--- src/rtl/clk_meter_pkg.sv ---
// Shared definitions for the clock period meter: FSM state encoding,
// warm-up length and the default counter width.
package clk_meter_pkg;

    localparam int CNT_W_DEF  = 24;
    localparam int WARMUP_CYC = 3;

    typedef logic [1:0] state_t;

    localparam state_t WARMUP = 2'd0;
    localparam state_t IDLE   = 2'd1;
    localparam state_t ARM    = 2'd2;
    localparam state_t MEAS   = 2'd3;

endpackage

--- src/rtl/sync_edge_det.sv ---
// Two-flop synchronizer followed by a delay register, producing one-cycle
// rise/fall strobes for an asynchronous level. Synchronous active-high reset
// clears the whole chain, so no edge is reported out of reset unless the
// input is actually high.
module sync_edge_det (
    input  logic clk,
    input  logic rst,
    input  logic din,
    output logic rise,
    output logic fall
);

    logic meta;
    logic sync;
    logic dly;

    // Synchronizer and delay pipeline.
    // NOTE: non-blocking assignments make each stage take the previous
    // stage's old value, which is what turns these three lines into a shift chain.
    always_ff @(posedge clk) begin
        if (rst) begin
            meta <= 1'b0;
            sync <= 1'b0;
            dly  <= 1'b0;
        end else begin
            meta <= din;
            sync <= meta;
            dly  <= sync;
        end
    end

    assign rise = sync & ~dly;
    assign fall = ~sync & dly;

endmodule

--- src/rtl/clk_period_meter.sv ---
// One-shot period / high-time meter for a slow divided clock, counted in
// CLK_IN cycles. A START pulse arms the meter, the first conditioned rising
// edge of SIG_IN starts the count and the next one ends it with VALID.
// A stalled SIG_IN is caught by a watchdog on the same counter (TIMEOUT).
//
// Build option: define CLK_METER_DUTY_EN to build falling-edge detection and
// the HIGH_TIME register; otherwise HIGH_TIME is tied to zero.
module clk_period_meter
    import clk_meter_pkg::*;
#(
    parameter int               CNT_W       = CNT_W_DEF,
    parameter logic [CNT_W-1:0] TIMEOUT_CYC = {CNT_W{1'b1}}
) (
    input  logic             CLK_IN,
    input  logic             RST,
    input  logic             SIG_IN,
    input  logic             START,
    output logic             BUSY,
    output logic             VALID,
    output logic             TIMEOUT,
    output logic [CNT_W-1:0] PERIOD,
    output logic [CNT_W-1:0] HIGH_TIME
);

    state_t           state;
    logic [1:0]       warm_cnt;
    logic [CNT_W-1:0] cnt;
    logic             rise;

`ifdef CLK_METER_DUTY_EN
    logic fall;

    sync_edge_det u_sync (
        .clk  (CLK_IN),
        .rst  (RST),
        .din  (SIG_IN),
        .rise (rise),
        .fall (fall)
    );
`else
    logic fall_unused;

    sync_edge_det u_sync (
        .clk  (CLK_IN),
        .rst  (RST),
        .din  (SIG_IN),
        .rise (rise),
        .fall (fall_unused)
    );
`endif

    // Busy everywhere except IDLE; this drops in the same cycle as VALID/TIMEOUT
    // because the FSM returns to IDLE on the edge that raises the strobe.
    assign BUSY = (state != IDLE);

    // Measurement FSM, shared period/watchdog counter and PERIOD register.
    always_ff @(posedge CLK_IN) begin
        if (RST) begin
            state    <= WARMUP;
            warm_cnt <= '0;
            cnt      <= '0;
            VALID    <= 1'b0;
            TIMEOUT  <= 1'b0;
            PERIOD   <= '0;
        end else begin
            VALID   <= 1'b0;
            TIMEOUT <= 1'b0;
            case (state)
                WARMUP: begin
                    if (warm_cnt == 2'(WARMUP_CYC - 1)) begin
                        state <= IDLE;
                    end else begin
                        warm_cnt <= warm_cnt + 2'd1;
                    end
                end
                IDLE: begin
                    // A START coinciding with a result strobe is dropped so that
                    // a requester reacting to the strobe cannot double-trigger.
                    if (START && !VALID && !TIMEOUT) begin
                        cnt   <= '0;
                        state <= ARM;
                    end
                end
                ARM: begin
                    if (rise) begin
                        cnt   <= CNT_W'(1);
                        state <= MEAS;
                    end else if (cnt == TIMEOUT_CYC) begin
                        TIMEOUT <= 1'b1;
                        state   <= IDLE;
                    end else begin
                        cnt <= cnt + CNT_W'(1);
                    end
                end
                MEAS: begin
                    if (rise) begin
                        PERIOD <= cnt;
                        VALID  <= 1'b1;
                        state  <= IDLE;
                    end else if (cnt == TIMEOUT_CYC) begin
                        TIMEOUT <= 1'b1;
                        state   <= IDLE;
                    end else begin
                        cnt <= cnt + CNT_W'(1);
                    end
                end
                default: state <= WARMUP;
            endcase
        end
    end

`ifdef CLK_METER_DUTY_EN
    logic fall_seen;

    // Capture the count at the first falling edge after the starting rise;
    // later falls (glitches) and a missing fall leave HIGH_TIME untouched.
    always_ff @(posedge CLK_IN) begin
        if (RST) begin
            HIGH_TIME <= '0;
            fall_seen <= 1'b0;
        end else if (state == ARM && rise) begin
            fall_seen <= 1'b0;
        end else if (state == MEAS && fall && !fall_seen) begin
            HIGH_TIME <= cnt;
            fall_seen <= 1'b1;
        end
    end
`else
    assign HIGH_TIME = '0;
`endif

endmodule

--- config.mk ---
export PLATFORM = ihp-sg13g2
export DESIGN_NAME = clk_period_meter
export DESIGN_NICKNAME = d
export VERILOG_FILES = /design/src/rtl/clk_meter_pkg.sv /design/src/rtl/sync_edge_det.sv /design/src/rtl/clk_period_meter.sv
export SDC_FILE = /design/constraint.sdc
export NUM_CORES = 1
export LEC_CHECK = 0
export BUFFER_PORTS_ARGS = -buffer_cell sg13g2_buf_4
export CORE_ASPECT_RATIO = 1.75
export CORE_MARGIN = 24
export CORE_UTILIZATION = 55
export CTS_BUF_LIST = sg13g2_buf_2 sg13g2_buf_4 sg13g2_buf_8
export DETAILED_ROUTE_END_ITERATION = 16
export GPL_TIMING_DRIVEN = 0
export HOLD_SLACK_MARGIN = 0.15
export PLACE_DENSITY = 0.79
export SYNTH_ARGS = -nofsm -noshare
export SYNTH_HDL_FRONTEND = slang
export SYNTH_SLANG_ARGS = --single-unit
--- constraint.sdc ---
create_clock -name CLK_IN -period 1.8 [get_ports CLK_IN]
set_input_delay 0.36 -clock CLK_IN [delete_from_list [all_inputs] [get_ports CLK_IN]]
set_output_delay 0.36 -clock CLK_IN [all_outputs]
set_load 0.02 [all_outputs]
==> summary.md, run 1 <==
| Metric | Value |
|---|---|
| Top-count cell post-synth | nand2_1 |
| Cts hold-fix bufs | 0 |
| First-pass GRT wire length | 18400 um |
| Placer Congestion | 0.496 |
| Grt ovf | 0 |
| Via count | 2895 |
| CTS buffer count | 17 |
| # setup viols final | 0 |
| Failing checks | fanout limit |
| Power, Total | 3.29 mW |
| Crit path kind | reg -> reg |
| Die area | 22100 um2 |
| Initial antenna violation count | 0 |
| Post-layout minimum cycle time | 1680 ps |
| Via/cell ratio | 5.58 |
| Initial Util | 56.6% |
| Yosys warning total | 1 |
| Share of cells above drive strength 1 | 11.8% |
| Vias in the first global route | 2814 |
| Area share of the leading cell type in the synthesized netlist | 51.3% |
| Placed cell area | 6590 um2 |
| N_taps | 0 |
| Status | complete, but fails checks |
| Flop pwr share | 54.7% |
| Iteration-0 DRC Markers | 174 |
| Critical Path Source Type | flop |
| Main synth FF type | dfrbpq_1 |
| DRC errors left | 0 |
| Worst setup margin | 118 ps |
| Synth area leader | dfrbpq_1 |
| Clk sinks | 57 |
| Final design area excluding fillers | 7080 um2 |
| Final hold vios | 0 |
| Final ANT Viol Nets | 0 |
| Post-synth top cells | nand2_1 (61), dfrbpq_1 (57), a21oi_1 (49) |
| Placed insts | 490 |
| Critical Path Start | cnt[4] |
| Fin Hold WS | 182 ps |
| # rows | 34 |
| Number of synthesized register bits | 57 |
| Pin count of the biggest net entering global routing | 17 |
| Worst hold start | SIG_IN |
| Crit path DAT | 1880 ps |
| Area added between synthesis and finish | 30.0% |
| Buffers added on ports | 29 |
| FF+latch area | 2790 um2 |
| Total track usage | 7.75% |
| Reg clk slew, reported paths | 30 ps |
| Crit-path max FO | 8 |
| Die Wd | 123 um |
| Register area share after synthesis | 51.3% |
| Combinational power share | 13.2% |
| Internal | 2.60 mW |
| Syn avg cell area | 15.1 um2 |
| Util after Layout | 73.6% |
| Root buffer cell | buf_4 |
| Hpwl dp | 9430 um |
| Detailed Routing Iterations Pass 1 | 4 |
| Post-Syn Area | 5450 um2 |
| Max-slew violations | 0 |
| Fin cells | 519 |
| Area of the multi-input gates | 2220 um2 |
| Reg2reg start | cnt[4] |
| CTS tree | done |
| Core area | 9620 um2 |
| Reg2Reg Setup Slack | 120 ps |
| Diode count | 0 |
| Final Skew | 2.71 ps |
| Worst Path Required | 2000 ps |
| Slew @ Worst Pin | 462 ps |
| Max-slew headroom | 81.6% |
| P_sw | 689 uW |
| Later-pin clock latency in the skew report | 330 ps |
| Sw Ratio | 20.9% |
| Synth cell types | 30 |
| WL final | 11700 um |
| CTS H-tree depth | 4 |
| Crit end category | flop |
| Worst Hold Class | in -> reg |
| Layout net count | 518 |
| Max cap viols | 0 |
| Lkg Pwr | 200 nW |
| Post-synthesis cell count | 361 |
| RSZ-0062 raised after global routing | no |
| Final period util | 93.4% |
| Fmax achieved | 595 MHz |
| Worst vdd ir | 5090 uV |
| Synth area leaders | dfrbpq_1 (51%), a21oi_1 (8.2%), nand2_1 (8.1%) |
| Setup TNS Final | 0 ps |
| Clock power frac | 32.1% |
| P per Cell Area | 465 nW/um2 |
| Clock tree buffer depth | 2 |
| DIE HEIGHT | 180 um |
| Wire per inst | 22.5 um |
| I/O Pins | 55 |
| Pins over their fanout limit | 1 |
| FILL cells | 445 |
| Place WS | -163 ps |
[placed cells by master, fill, tap and decap left out, types with 3 or more instances in the layout]
cell type / count
buf_1: 60
nand2_1: 61
nor4_1: 8
buf_2: 10
tielo: 24
nor2b_1: 5
nand4_1: 5
nor3_1: 10
a21oi_1: 49
a22oi_1: 4
nor2_1: 26
and2_1: 7
dfrbpq_1: 57
buf_4: 31
inv_1: 15
or2_1: 3
tiehi: 57
o21ai_1: 34
buf_8: 18
nand3_1: 14
nand3b_1: 4
and4_1: 4
[flip-flops by register name (all words and copies together) (netlist names)]
| signal | flops |
|---|---|
| PERIOD | 24 |
| TIMEOUT | 1 |
| VALID | 1 |
| cnt | 24 |
| state | 2 |
| u_sync.dly | 1 |
| u_sync.meta | 1 |
| u_sync.sync | 1 |
| warm_cnt | 2 |
[routing by layer]
layer	wire (um)	track usage [%]
Metal4	1130	1.02
Metal5	6	0
Metal2	6320	22.5
Metal3	4220	9.49
[worst max-delay path, cell delays in order, from the launching register on]
cell,delay [ps]
dfrbpq_1,230
nand3_1,240
or4_1,250
buf_4,110
nor4_2,150
buf_2,150
buf_8,90
buf_2,130
o21ai_1,110
a21oi_1,100
[final cells by class]
cell class | count | share of cell area (%)
Buffer | 47 | 5.41
Clock inverter | 7 | 0.538
Timing Repair Buffer | 55 | 8.84
Multi-Input combinational cell | 247 | 31.3
Tie cell | 81 | 8.30
Clock buffer | 17 | 5.54
Inverter | 8 | 0.615
Sequential cell | 57 | 39.4
[kinds of logic after synthesis]
family / Yosys count / synth area share, %
flip-flops: 57 / 51.3
XOR/XNOR: 1 / 0.267
other: 2 / 0.267
AO/OA/AOI/OAI: 90 / 15.4
multiplexers: 1 / 0.333
buffers and inverters: 55 / 7.80
AND/OR/NAND/NOR: 155 / 24.7
[power groups by stage]
stage | clock (mW) | sequential, mW | combinational [mW]
after detailed placement | 0 | 1.82 | 0.420
after CTS | 1.07 | 1.80 | 0.424
after global routing | 1.14 | 1.80 | 0.488
after global placement | 0 | 1.82 | 0.374
final | 1.06 | 1.80 | 0.435
after floorplan | 0 | 1.81 | 0.284
[final timing paths]
check                 to  depth (start not counted)
max              cnt[12]                          9
min          u_sync.meta                          2
max reg2reg      cnt[12]                          9
min reg2reg  u_sync.sync                          1
[timing repair]
item | in CTS | in global routing
pin swaps | 2 | 1
endpoints found under the setup margin | 17 | 18
resized for setup | 2 | 7
setup buffers | 2 | 3
Note: power is estimated with default switching activity, not from simulation.
==> inputs of run 2 (changes only) <==
--- a/config.mk
+++ b/config.mk
@@ -13,6 +13,7 @@
 export DETAILED_ROUTE_END_ITERATION = 16
 export GPL_TIMING_DRIVEN = 0
 export HOLD_SLACK_MARGIN = 0.15
+export MAX_ROUTING_LAYER = Metal4
 export PLACE_DENSITY = 0.79
 export SYNTH_ARGS = -nofsm -noshare
 export SYNTH_HDL_FRONTEND = slang
==> summary.md, run 2 (same netlist as run 1, synthesis figures left out) <==
| Metric | Value |
|---|---|
| Core area | 9620 um2 (unchanged) |
| Total track usage | 10.8% (was 7.75%) |
| Hpwl dp | 9430 um (unchanged) |
| Detailed Routing Iterations Pass 1 | 4 (unchanged) |
| Root buffer cell | buf_4 (unchanged) |
| DR top layer | Metal4 (was Metal5) |
| Vias in the first global route | 2829 (was 2814) |
| Top delay family on crit path | simple AND/OR/NAND/NOR gates (unchanged) |
| Initial antenna violation count | 0 (unchanged) |
| Worst Hold Class | in -> reg (unchanged) |
| Diode count | 0 (unchanged) |
| Lkg Pwr | 200 nW (unchanged) |
| Worst hold endpoint | u_sync.meta (unchanged) |
| Worst vdd ir | 5060 uV (was 5090 uV) |
| RSZ-0062 raised after global routing | no (unchanged) |
| FILL cells | 445 (unchanged) |
| Initial Util | 56.6% (unchanged) |
| Critical Path Most Common Cell | buf_2 (unchanged) |
| Fin Hold WS | 182 ps (about the same) |
| CTS tree | done (unchanged) |
| Leading cell types in the layout, fill and taps excluded | nand2_1 (61), buf_1 (60), dfrbpq_1 (57), tiehi (57), a21oi_1 (49) (unchanged) |
| Max-slew headroom | 81.8% (was 81.6%) |
| Clock tree buffer depth | 2 (unchanged) |
| Buffers added on ports | 29 (unchanged) |
| P per Cell Area | 465 nW/um2 (about the same) |
| Critical Path Source Type | flop (unchanged) |
| Area added between synthesis and finish | 30.0% (unchanged) |
| Failing checks | fanout limit (unchanged) |
| Slowest stage delay, CP | 250 ps (about the same) |
| Wire length on Metal3 | 4240 um (was 4220 um) |
| # rows | 34 (unchanged) |
| N_taps | 0 (unchanged) |
| Placed cell area | 6590 um2 (unchanged) |
| Crit path kind | reg -> reg (unchanged) |
| CTS H-tree depth | 4 (unchanged) |
| First-pass GRT wire length | 18500 um (was 18400 um) |
| Cts hold-fix bufs | 0 (unchanged) |
| Pin count of the biggest net entering global routing | 17 (unchanged) |
| Crit-path max FO | 8 (unchanged) |
| Die area | 22100 um2 (unchanged) |
| Final hold vios | 0 (unchanged) |
| Final Skew | 3.18 ps (was 2.71 ps) |
| DIE HEIGHT | 180 um (unchanged) |
| Die Wd | 123 um (unchanged) |
| Via/cell ratio | 5.61 (was 5.58) |
| Layout net count | 518 (unchanged) |
| Pins over their fanout limit | 1 (unchanged) |
| Later-pin clock latency in the skew report | 330 ps (about the same) |
| Status | complete, but fails checks (unchanged) |
| Share of cells above drive strength 1 | 11.8% (unchanged) |
| Reg2reg end | cnt[12] (unchanged) |
| Final design area excluding fillers | 7080 um2 (unchanged) |
| Fmax achieved | 597 MHz (was 595 MHz) |
| Grt ovf | 0 (unchanged) |
| I/O Pins | 55 (unchanged) |
| Commonest non-fill, non-tap cell in the layout | nand2_1 (unchanged) |
| WL final | 11700 um (about the same) |
| Setup TNS Final | 0 ps (unchanged) |
| Post-layout minimum cycle time | 1670 ps (was 1680 ps) |
| Worst setup margin | 126 ps (was 118 ps) |
| Via count | 2909 (was 2895) |
| # setup viols final | 0 (unchanged) |
| Clk sinks | 57 (unchanged) |
| DRC errors left | 0 (unchanged) |
| Crit end category | flop (unchanged) |
| Max-slew violations | 0 (unchanged) |
| Crit path DAT | 1870 ps (was 1880 ps) |
| Iteration-0 DRC Markers | 175 (was 174) |
| Biggest regs | PERIOD (24), cnt (24) (unchanged) |
| Worst Path Required | 2000 ps (about the same) |
| Final period util | 93.0% (was 93.4%) |
| Max cap viols | 0 (unchanged) |
| Metal2 wire length | 6240 um (was 6320 um) |
| Reg2Reg Depth | 9 (unchanged) |
| Metal4 routed WL | 1200 um (was 1130 um) |
| WP buf/inv | 4 (unchanged) |
| Worst hold start | SIG_IN (unchanged) |
| Place WS | -163 ps (unchanged) |
| Reg clk slew, reported paths | 30 ps (about the same) |
| Placer Congestion | 0.611 (was 0.496) |
| Sequence of cells on the critical path | nand3_1, or4_1, buf_4, nor4_2, buf_2, buf_8, buf_2, o21ai_1, a21oi_1 (unchanged) |
| Wire per inst | 22.5 um (about the same) |
| Placed insts | 490 (unchanged) |
| Slowest cell on crit path | nand3_1 (was or4_1) |
| Fin cells | 519 (unchanged) |
| Reg2reg start | cnt[4] (unchanged) |
| CTS buffer count | 17 (unchanged) |
| Reg2Reg Setup Slack | 130 ps (was 120 ps) |
| Slew @ Worst Pin | 455 ps (was 462 ps) |
| Final ANT Viol Nets | 0 (unchanged) |
| Hold Path Cell Cnt | 2 (unchanged) |
-- run 2: report_power, final --
group	internal (mW)	total (mW)	switching, mW
clock	0.680	1.06	0.375
sequential	1.78	1.80	0.0234
combinational	0.144	0.433	0.289
-- run 2: layer usage --
layer / GRT usage (%) / up-vias
Metal1: - / 1498
Metal4: 1.02 / 0
Metal3: 9.50 / 165
Metal5: - / -
Metal2: 22.4 / 1246
-- run 2: stage by stage --
stage / util [%] / total power, mW
floorplan: - / 2.09
global placement: 66.9 / 2.19
detailed placement: 68.5 / 2.24
CTS: 73.2 / 3.30
global route: 73.6 / 3.43
finish: 73.6 / 3.29
-- run 2: worst max path at each step --
stage,from,cells past startpoint,to
after global routing,u_sync.sync,10,cnt[21]
after floorplan,cnt[1],7,cnt[12]
final,cnt[4],9,cnt[12]
after detailed placement,cnt[0],8,cnt[12]
after CTS,cnt[12],11,cnt[12]
after global placement,cnt[0],7,cnt[12]
-- run 2: worst reg2reg max path: stages, from the launching register on --
cell and delay [ps]:
dfrbpq_1 230, nand3_1 250, or4_1 250, buf_4 110, nor4_2 140, buf_2 140
buf_8 90, buf_2 130, o21ai_1 110, a21oi_1 100
-- run 2: final cells by class --
type	count	area, um2	area share, %
multi-input cells	247	2220	31.3
tie cells	81	588	8.30
plain buffers	47	383	5.41
repair buffers	55	626	8.84
clock buffers	17	392	5.54
flip-flops and latches	57	2790	39.4
clock inverters	7	38.1	0.538
inverters	8	43.5	0.615
-- run 2: timing repair --
| action | in CTS | in global routing |
|---|---|---|
| setup buffers | 2 | 3 |
| cloned | 0 | 0 |
| pin swaps | 2 | 1 |
| gates resized for setup | 2 | 7 |
| endpoints found under the setup margin | 17 | 18 |
==> inputs of run 3 (changes only) <==
--- a/config.mk
+++ b/config.mk
@@ -5,6 +5,7 @@
 export SDC_FILE = /design/constraint.sdc
 export NUM_CORES = 1
 export LEC_CHECK = 0
+export ABC_AREA = 1
 export BUFFER_PORTS_ARGS = -buffer_cell sg13g2_buf_4
 export CORE_ASPECT_RATIO = 1.75
 export CORE_MARGIN = 24
==> summary.md, run 3 <==
| Metric | Value |
|---|---|
| Post-layout minimum cycle time | 1890 ps (was 1670 ps) |
| Placer Congestion | 0.594 (was 0.611) |
| Core area | 9160 um2 (was 9620 um2) |
| Worst hold endpoint | u_sync.meta (unchanged) |
| Setup TNS Final | -1340 ps (was 0 ps) |
| N_taps | 0 (unchanged) |
| Crit end category | flop (unchanged) |
| Worst vdd ir | 3780 uV (was 5060 uV) |
| Crit path DAT | 2090 ps (was 1870 ps) |
| Commonest non-fill, non-tap cell in the layout | buf_1 (was nand2_1) |
| Area of the multi-input gates | 1960 um2 (was 2220 um2) |
| Status | complete, but fails checks (unchanged) |
| WP buf/inv | 5 (was 4) |
| Reg2reg start | cnt[2] (was cnt[4]) |
| Later-pin clock latency in the skew report | 330 ps (about the same) |
| Max-slew violations | 0 (unchanged) |
| Reg2Reg Setup Slack | -90 ps (was 130 ps) |
| Combinational power share | 12.8% (was 13.2%) |
| First-pass GRT wire length | 18900 um (was 18500 um) |
| Cts hold-fix bufs | 0 (unchanged) |
| Initial antenna violation count | 0 (unchanged) |
| Worst hold start | SIG_IN (unchanged) |
| Internal | 2.58 mW (was 2.60 mW) |
| Vias in the first global route | 2734 (was 2829) |
| Root buffer cell | buf_4 (unchanged) |
| Placed cell area | 6390 um2 (was 6590 um2) |
| Slew @ Worst Pin | 211 ps (was 455 ps) |
| Initial Util | 57.4% (was 56.6%) |
| Post-synth top cells | nand2_1 (67), a21oi_1 (59), dfrbpq_1 (57) (was nand2_1 (61), dfrbpq_1 (57), a21oi_1 (49)) |
| DRC errors left | 0 (unchanged) |
| Clock tree buffer depth | 2 (unchanged) |
| Detailed Routing Iterations Pass 1 | 4 (unchanged) |
| Post-synthesis cell count | 366 (was 361) |
| Number of synthesized register bits | 57 (unchanged) |
| Synth area leaders | dfrbpq_1 (53%), a21oi_1 (10%), nand2_1 (9.2%) (was dfrbpq_1 (51%), a21oi_1 (8.2%), nand2_1 (8.1%)) |
| Via/cell ratio | 5.43 (was 5.61) |
| Final design area excluding fillers | 7240 um2 (was 7080 um2) |
| Final hold vios | 0 (unchanged) |
| Clock power frac | 32.1% (about the same) |
| Crit path kind | reg -> reg (unchanged) |
| Fmax achieved | 528 MHz (was 597 MHz) |
| Pins over their fanout limit | 1 (unchanged) |
| Syn avg cell area | 14.4 um2 (was 15.1 um2) |
| Leading cell types in the layout, fill and taps excluded | buf_1 (78), nand2_1 (61), tiehi (57), dfrbpq_1 (54), inv_1 (53) (was nand2_1 (61), buf_1 (60), dfrbpq_1 (57), tiehi (57), a21oi_1 (49)) |
| Top delay family on crit path | simple AND/OR/NAND/NOR gates (unchanged) |
| Grt ovf | 0 (unchanged) |
| Diode count | 0 (unchanged) |
| Critical Path Source Type | flop (unchanged) |
| Slowest cell on crit path | dfrbpq_2 (was nand3_1) |
| Reg2reg end | cnt[7] (was cnt[12]) |
| Reg2Reg Depth | 15 (was 9) |
| Hold Path Cell Cnt | 2 (unchanged) |
| Buffers added on ports | 30 (was 29) |
| # rows | 33 (was 34) |
| Failing checks | fanout limit, setup timing (was fanout limit) |
| RSZ-0062 raised after global routing | yes (was no) |
| FILL cells | 406 (was 445) |
| Hpwl dp | 9180 um (was 9430 um) |
| # setup viols final | 23 (was 0) |
| Crit-path max FO | 8 (unchanged) |
| Final period util | 105% (was 93.0%) |
| FF+latch area | 2800 um2 (was 2790 um2) |
| Lkg Pwr | 163 nW (was 200 nW) |
| Die Wd | 122 um (was 123 um) |
| Post-Syn Area | 5260 um2 (was 5450 um2) |
| Total track usage | 11.4% (was 10.8%) |
| Sequence of cells on the critical path | nand3_1, buf_1, nor3_2, nand4_1, nor3_2, nand4_1, buf_2, nor3_2, nand4_1, buf_2, buf_8, buf_16, o21ai_1, nand2_1, a21oi_2 (was nand3_1, or4_1, buf_4, nor4_2, buf_2, buf_8, buf_2, o21ai_1, a21oi_1) |
| Max cap viols | 0 (unchanged) |
| Area share of the leading cell type in the synthesized netlist | 53.1% (was 51.3%) |
| DIE HEIGHT | 177 um (was 180 um) |
| Final ANT Viol Nets | 0 (unchanged) |
| Max-slew headroom | 91.6% (was 81.8%) |
| Sw Ratio | 21.3% (was 20.9%) |
| Top-count cell post-synth | nand2_1 (unchanged) |
| Register area share after synthesis | 53.1% (was 51.3%) |
| Iteration-0 DRC Markers | 280 (was 175) |
| Flop pwr share | 55.1% (was 54.7%) |
| Yosys warning total | 1 (unchanged) |
| Pin count of the biggest net entering global routing | 17 (unchanged) |
| Worst Hold Class | in -> reg (unchanged) |
| CTS H-tree depth | 4 (unchanged) |
| Worst setup margin | -94.2 ps (was 126 ps) |
| Area added between synthesis and finish | 37.6% (was 30.0%) |
| CTS tree | done (unchanged) |
| Via count | 2975 (was 2909) |
| Worst Path Required | 2000 ps (about the same) |
| Main synth FF type | dfrbpq_1 (unchanged) |
| Layout net count | 547 (was 518) |
| Synth cell types | 20 (was 30) |
| Reg clk slew, reported paths | 30 ps (about the same) |
| Synth area leader | dfrbpq_1 (unchanged) |
| P per Cell Area | 454 nW/um2 (was 465 nW/um2) |
| WL final | 12400 um (was 11700 um) |
| Wire per inst | 22.6 um (was 22.5 um) |
| Biggest regs | PERIOD (24), cnt (24) (unchanged) |
| Final Skew | 10.6 ps (was 3.18 ps) |
| Slowest stage delay, CP | 200 ps (was 250 ps) |
| I/O Pins | 55 (unchanged) |
| P_sw | 700 uW (was 687 uW) |
| Clk sinks | 57 (unchanged) |
| Die area | 21600 um2 (was 22100 um2) |
| CTS buffer count | 17 (unchanged) |
| Share of cells above drive strength 1 | 15.0% (was 11.8%) |
-- run 3: area by class of cell --
type	instances	area share [%]
Multi-Input combinational cell	219	27.0
Buffer	41	4.46
Tie cell	81	8.12
Inverter	47	3.56
Timing Repair Buffer	79	12.2
Sequential cell	57	38.7
Clock buffer	17	5.41
Clock inverter	7	0.526
-- run 3: cells by family after synthesis --
family / share of synthesized area [%]
AND/OR/NAND/NOR: 17.3
other: 0.276
XOR/XNOR: 1.38
buffers and inverters: 10.8
flip-flops: 53.1
AO/OA/AOI/OAI: 17.1
-- run 3: layer usage --
metal	global-route usage (%)	vias to the layer above	wire [um]
Metal2	25.0	1331	7190
Metal5	-	-	0
Metal4	0.151	0	966
Metal1	-	1483	-
Metal3	9.48	161	4240
-- run 3: power groups by stage --
stage | clock network [mW] | logic, mW | registers (mW)
after floorplan | 0 | 0.252 | 1.82
after global placement | 0 | 0.351 | 1.82
after detailed placement | 0 | 0.386 | 1.83
after CTS | 1.06 | 0.395 | 1.81
after global routing | 1.12 | 0.468 | 1.81
final | 1.05 | 0.419 | 1.81
-- run 3: timing repair --
action | in CTS | in global routing
gates cloned | 0 | 0
pin swaps | 9 | 12
endpoints found under the hold margin | 0 | 0
gates resized for setup | 17 | 18
setup buffers | 32 | 5
setup endpoints to repair | 27 | 35
-- run 3: how the worst max path moves through the flow --
stage | depth (start not counted) | slack [ps] | startpoint | end
floorplan | 12 | 30 | cnt[0] | cnt[12]
global placement | 12 | -290 | cnt[0] | cnt[5]
detailed placement | 13 | -550 | cnt[0] | cnt[7]
CTS | 13 | -50 | cnt[0] | cnt[7]
global route | 15 | -240 | cnt[1] | cnt[7]
finish | 15 | -90 | cnt[2] | cnt[7]
-- run 3: stage by stage --
stage | util, % | hold WS (ps) | total power, mW | worst slack (ps) | instances
global route | 79.0 | 165 | 3.41 | -239 | 548
global placement | 68.4 | 247 | 2.18 | -293 | 475
detailed placement | 69.8 | 252 | 2.21 | -547 | 492
CTS | 78.0 | 174 | 3.27 | -47.9 | 546
floorplan | - | 246 | 2.07 | 28.9 | 445
finish | 79.0 | 182 | 3.28 | -94.2 | 548
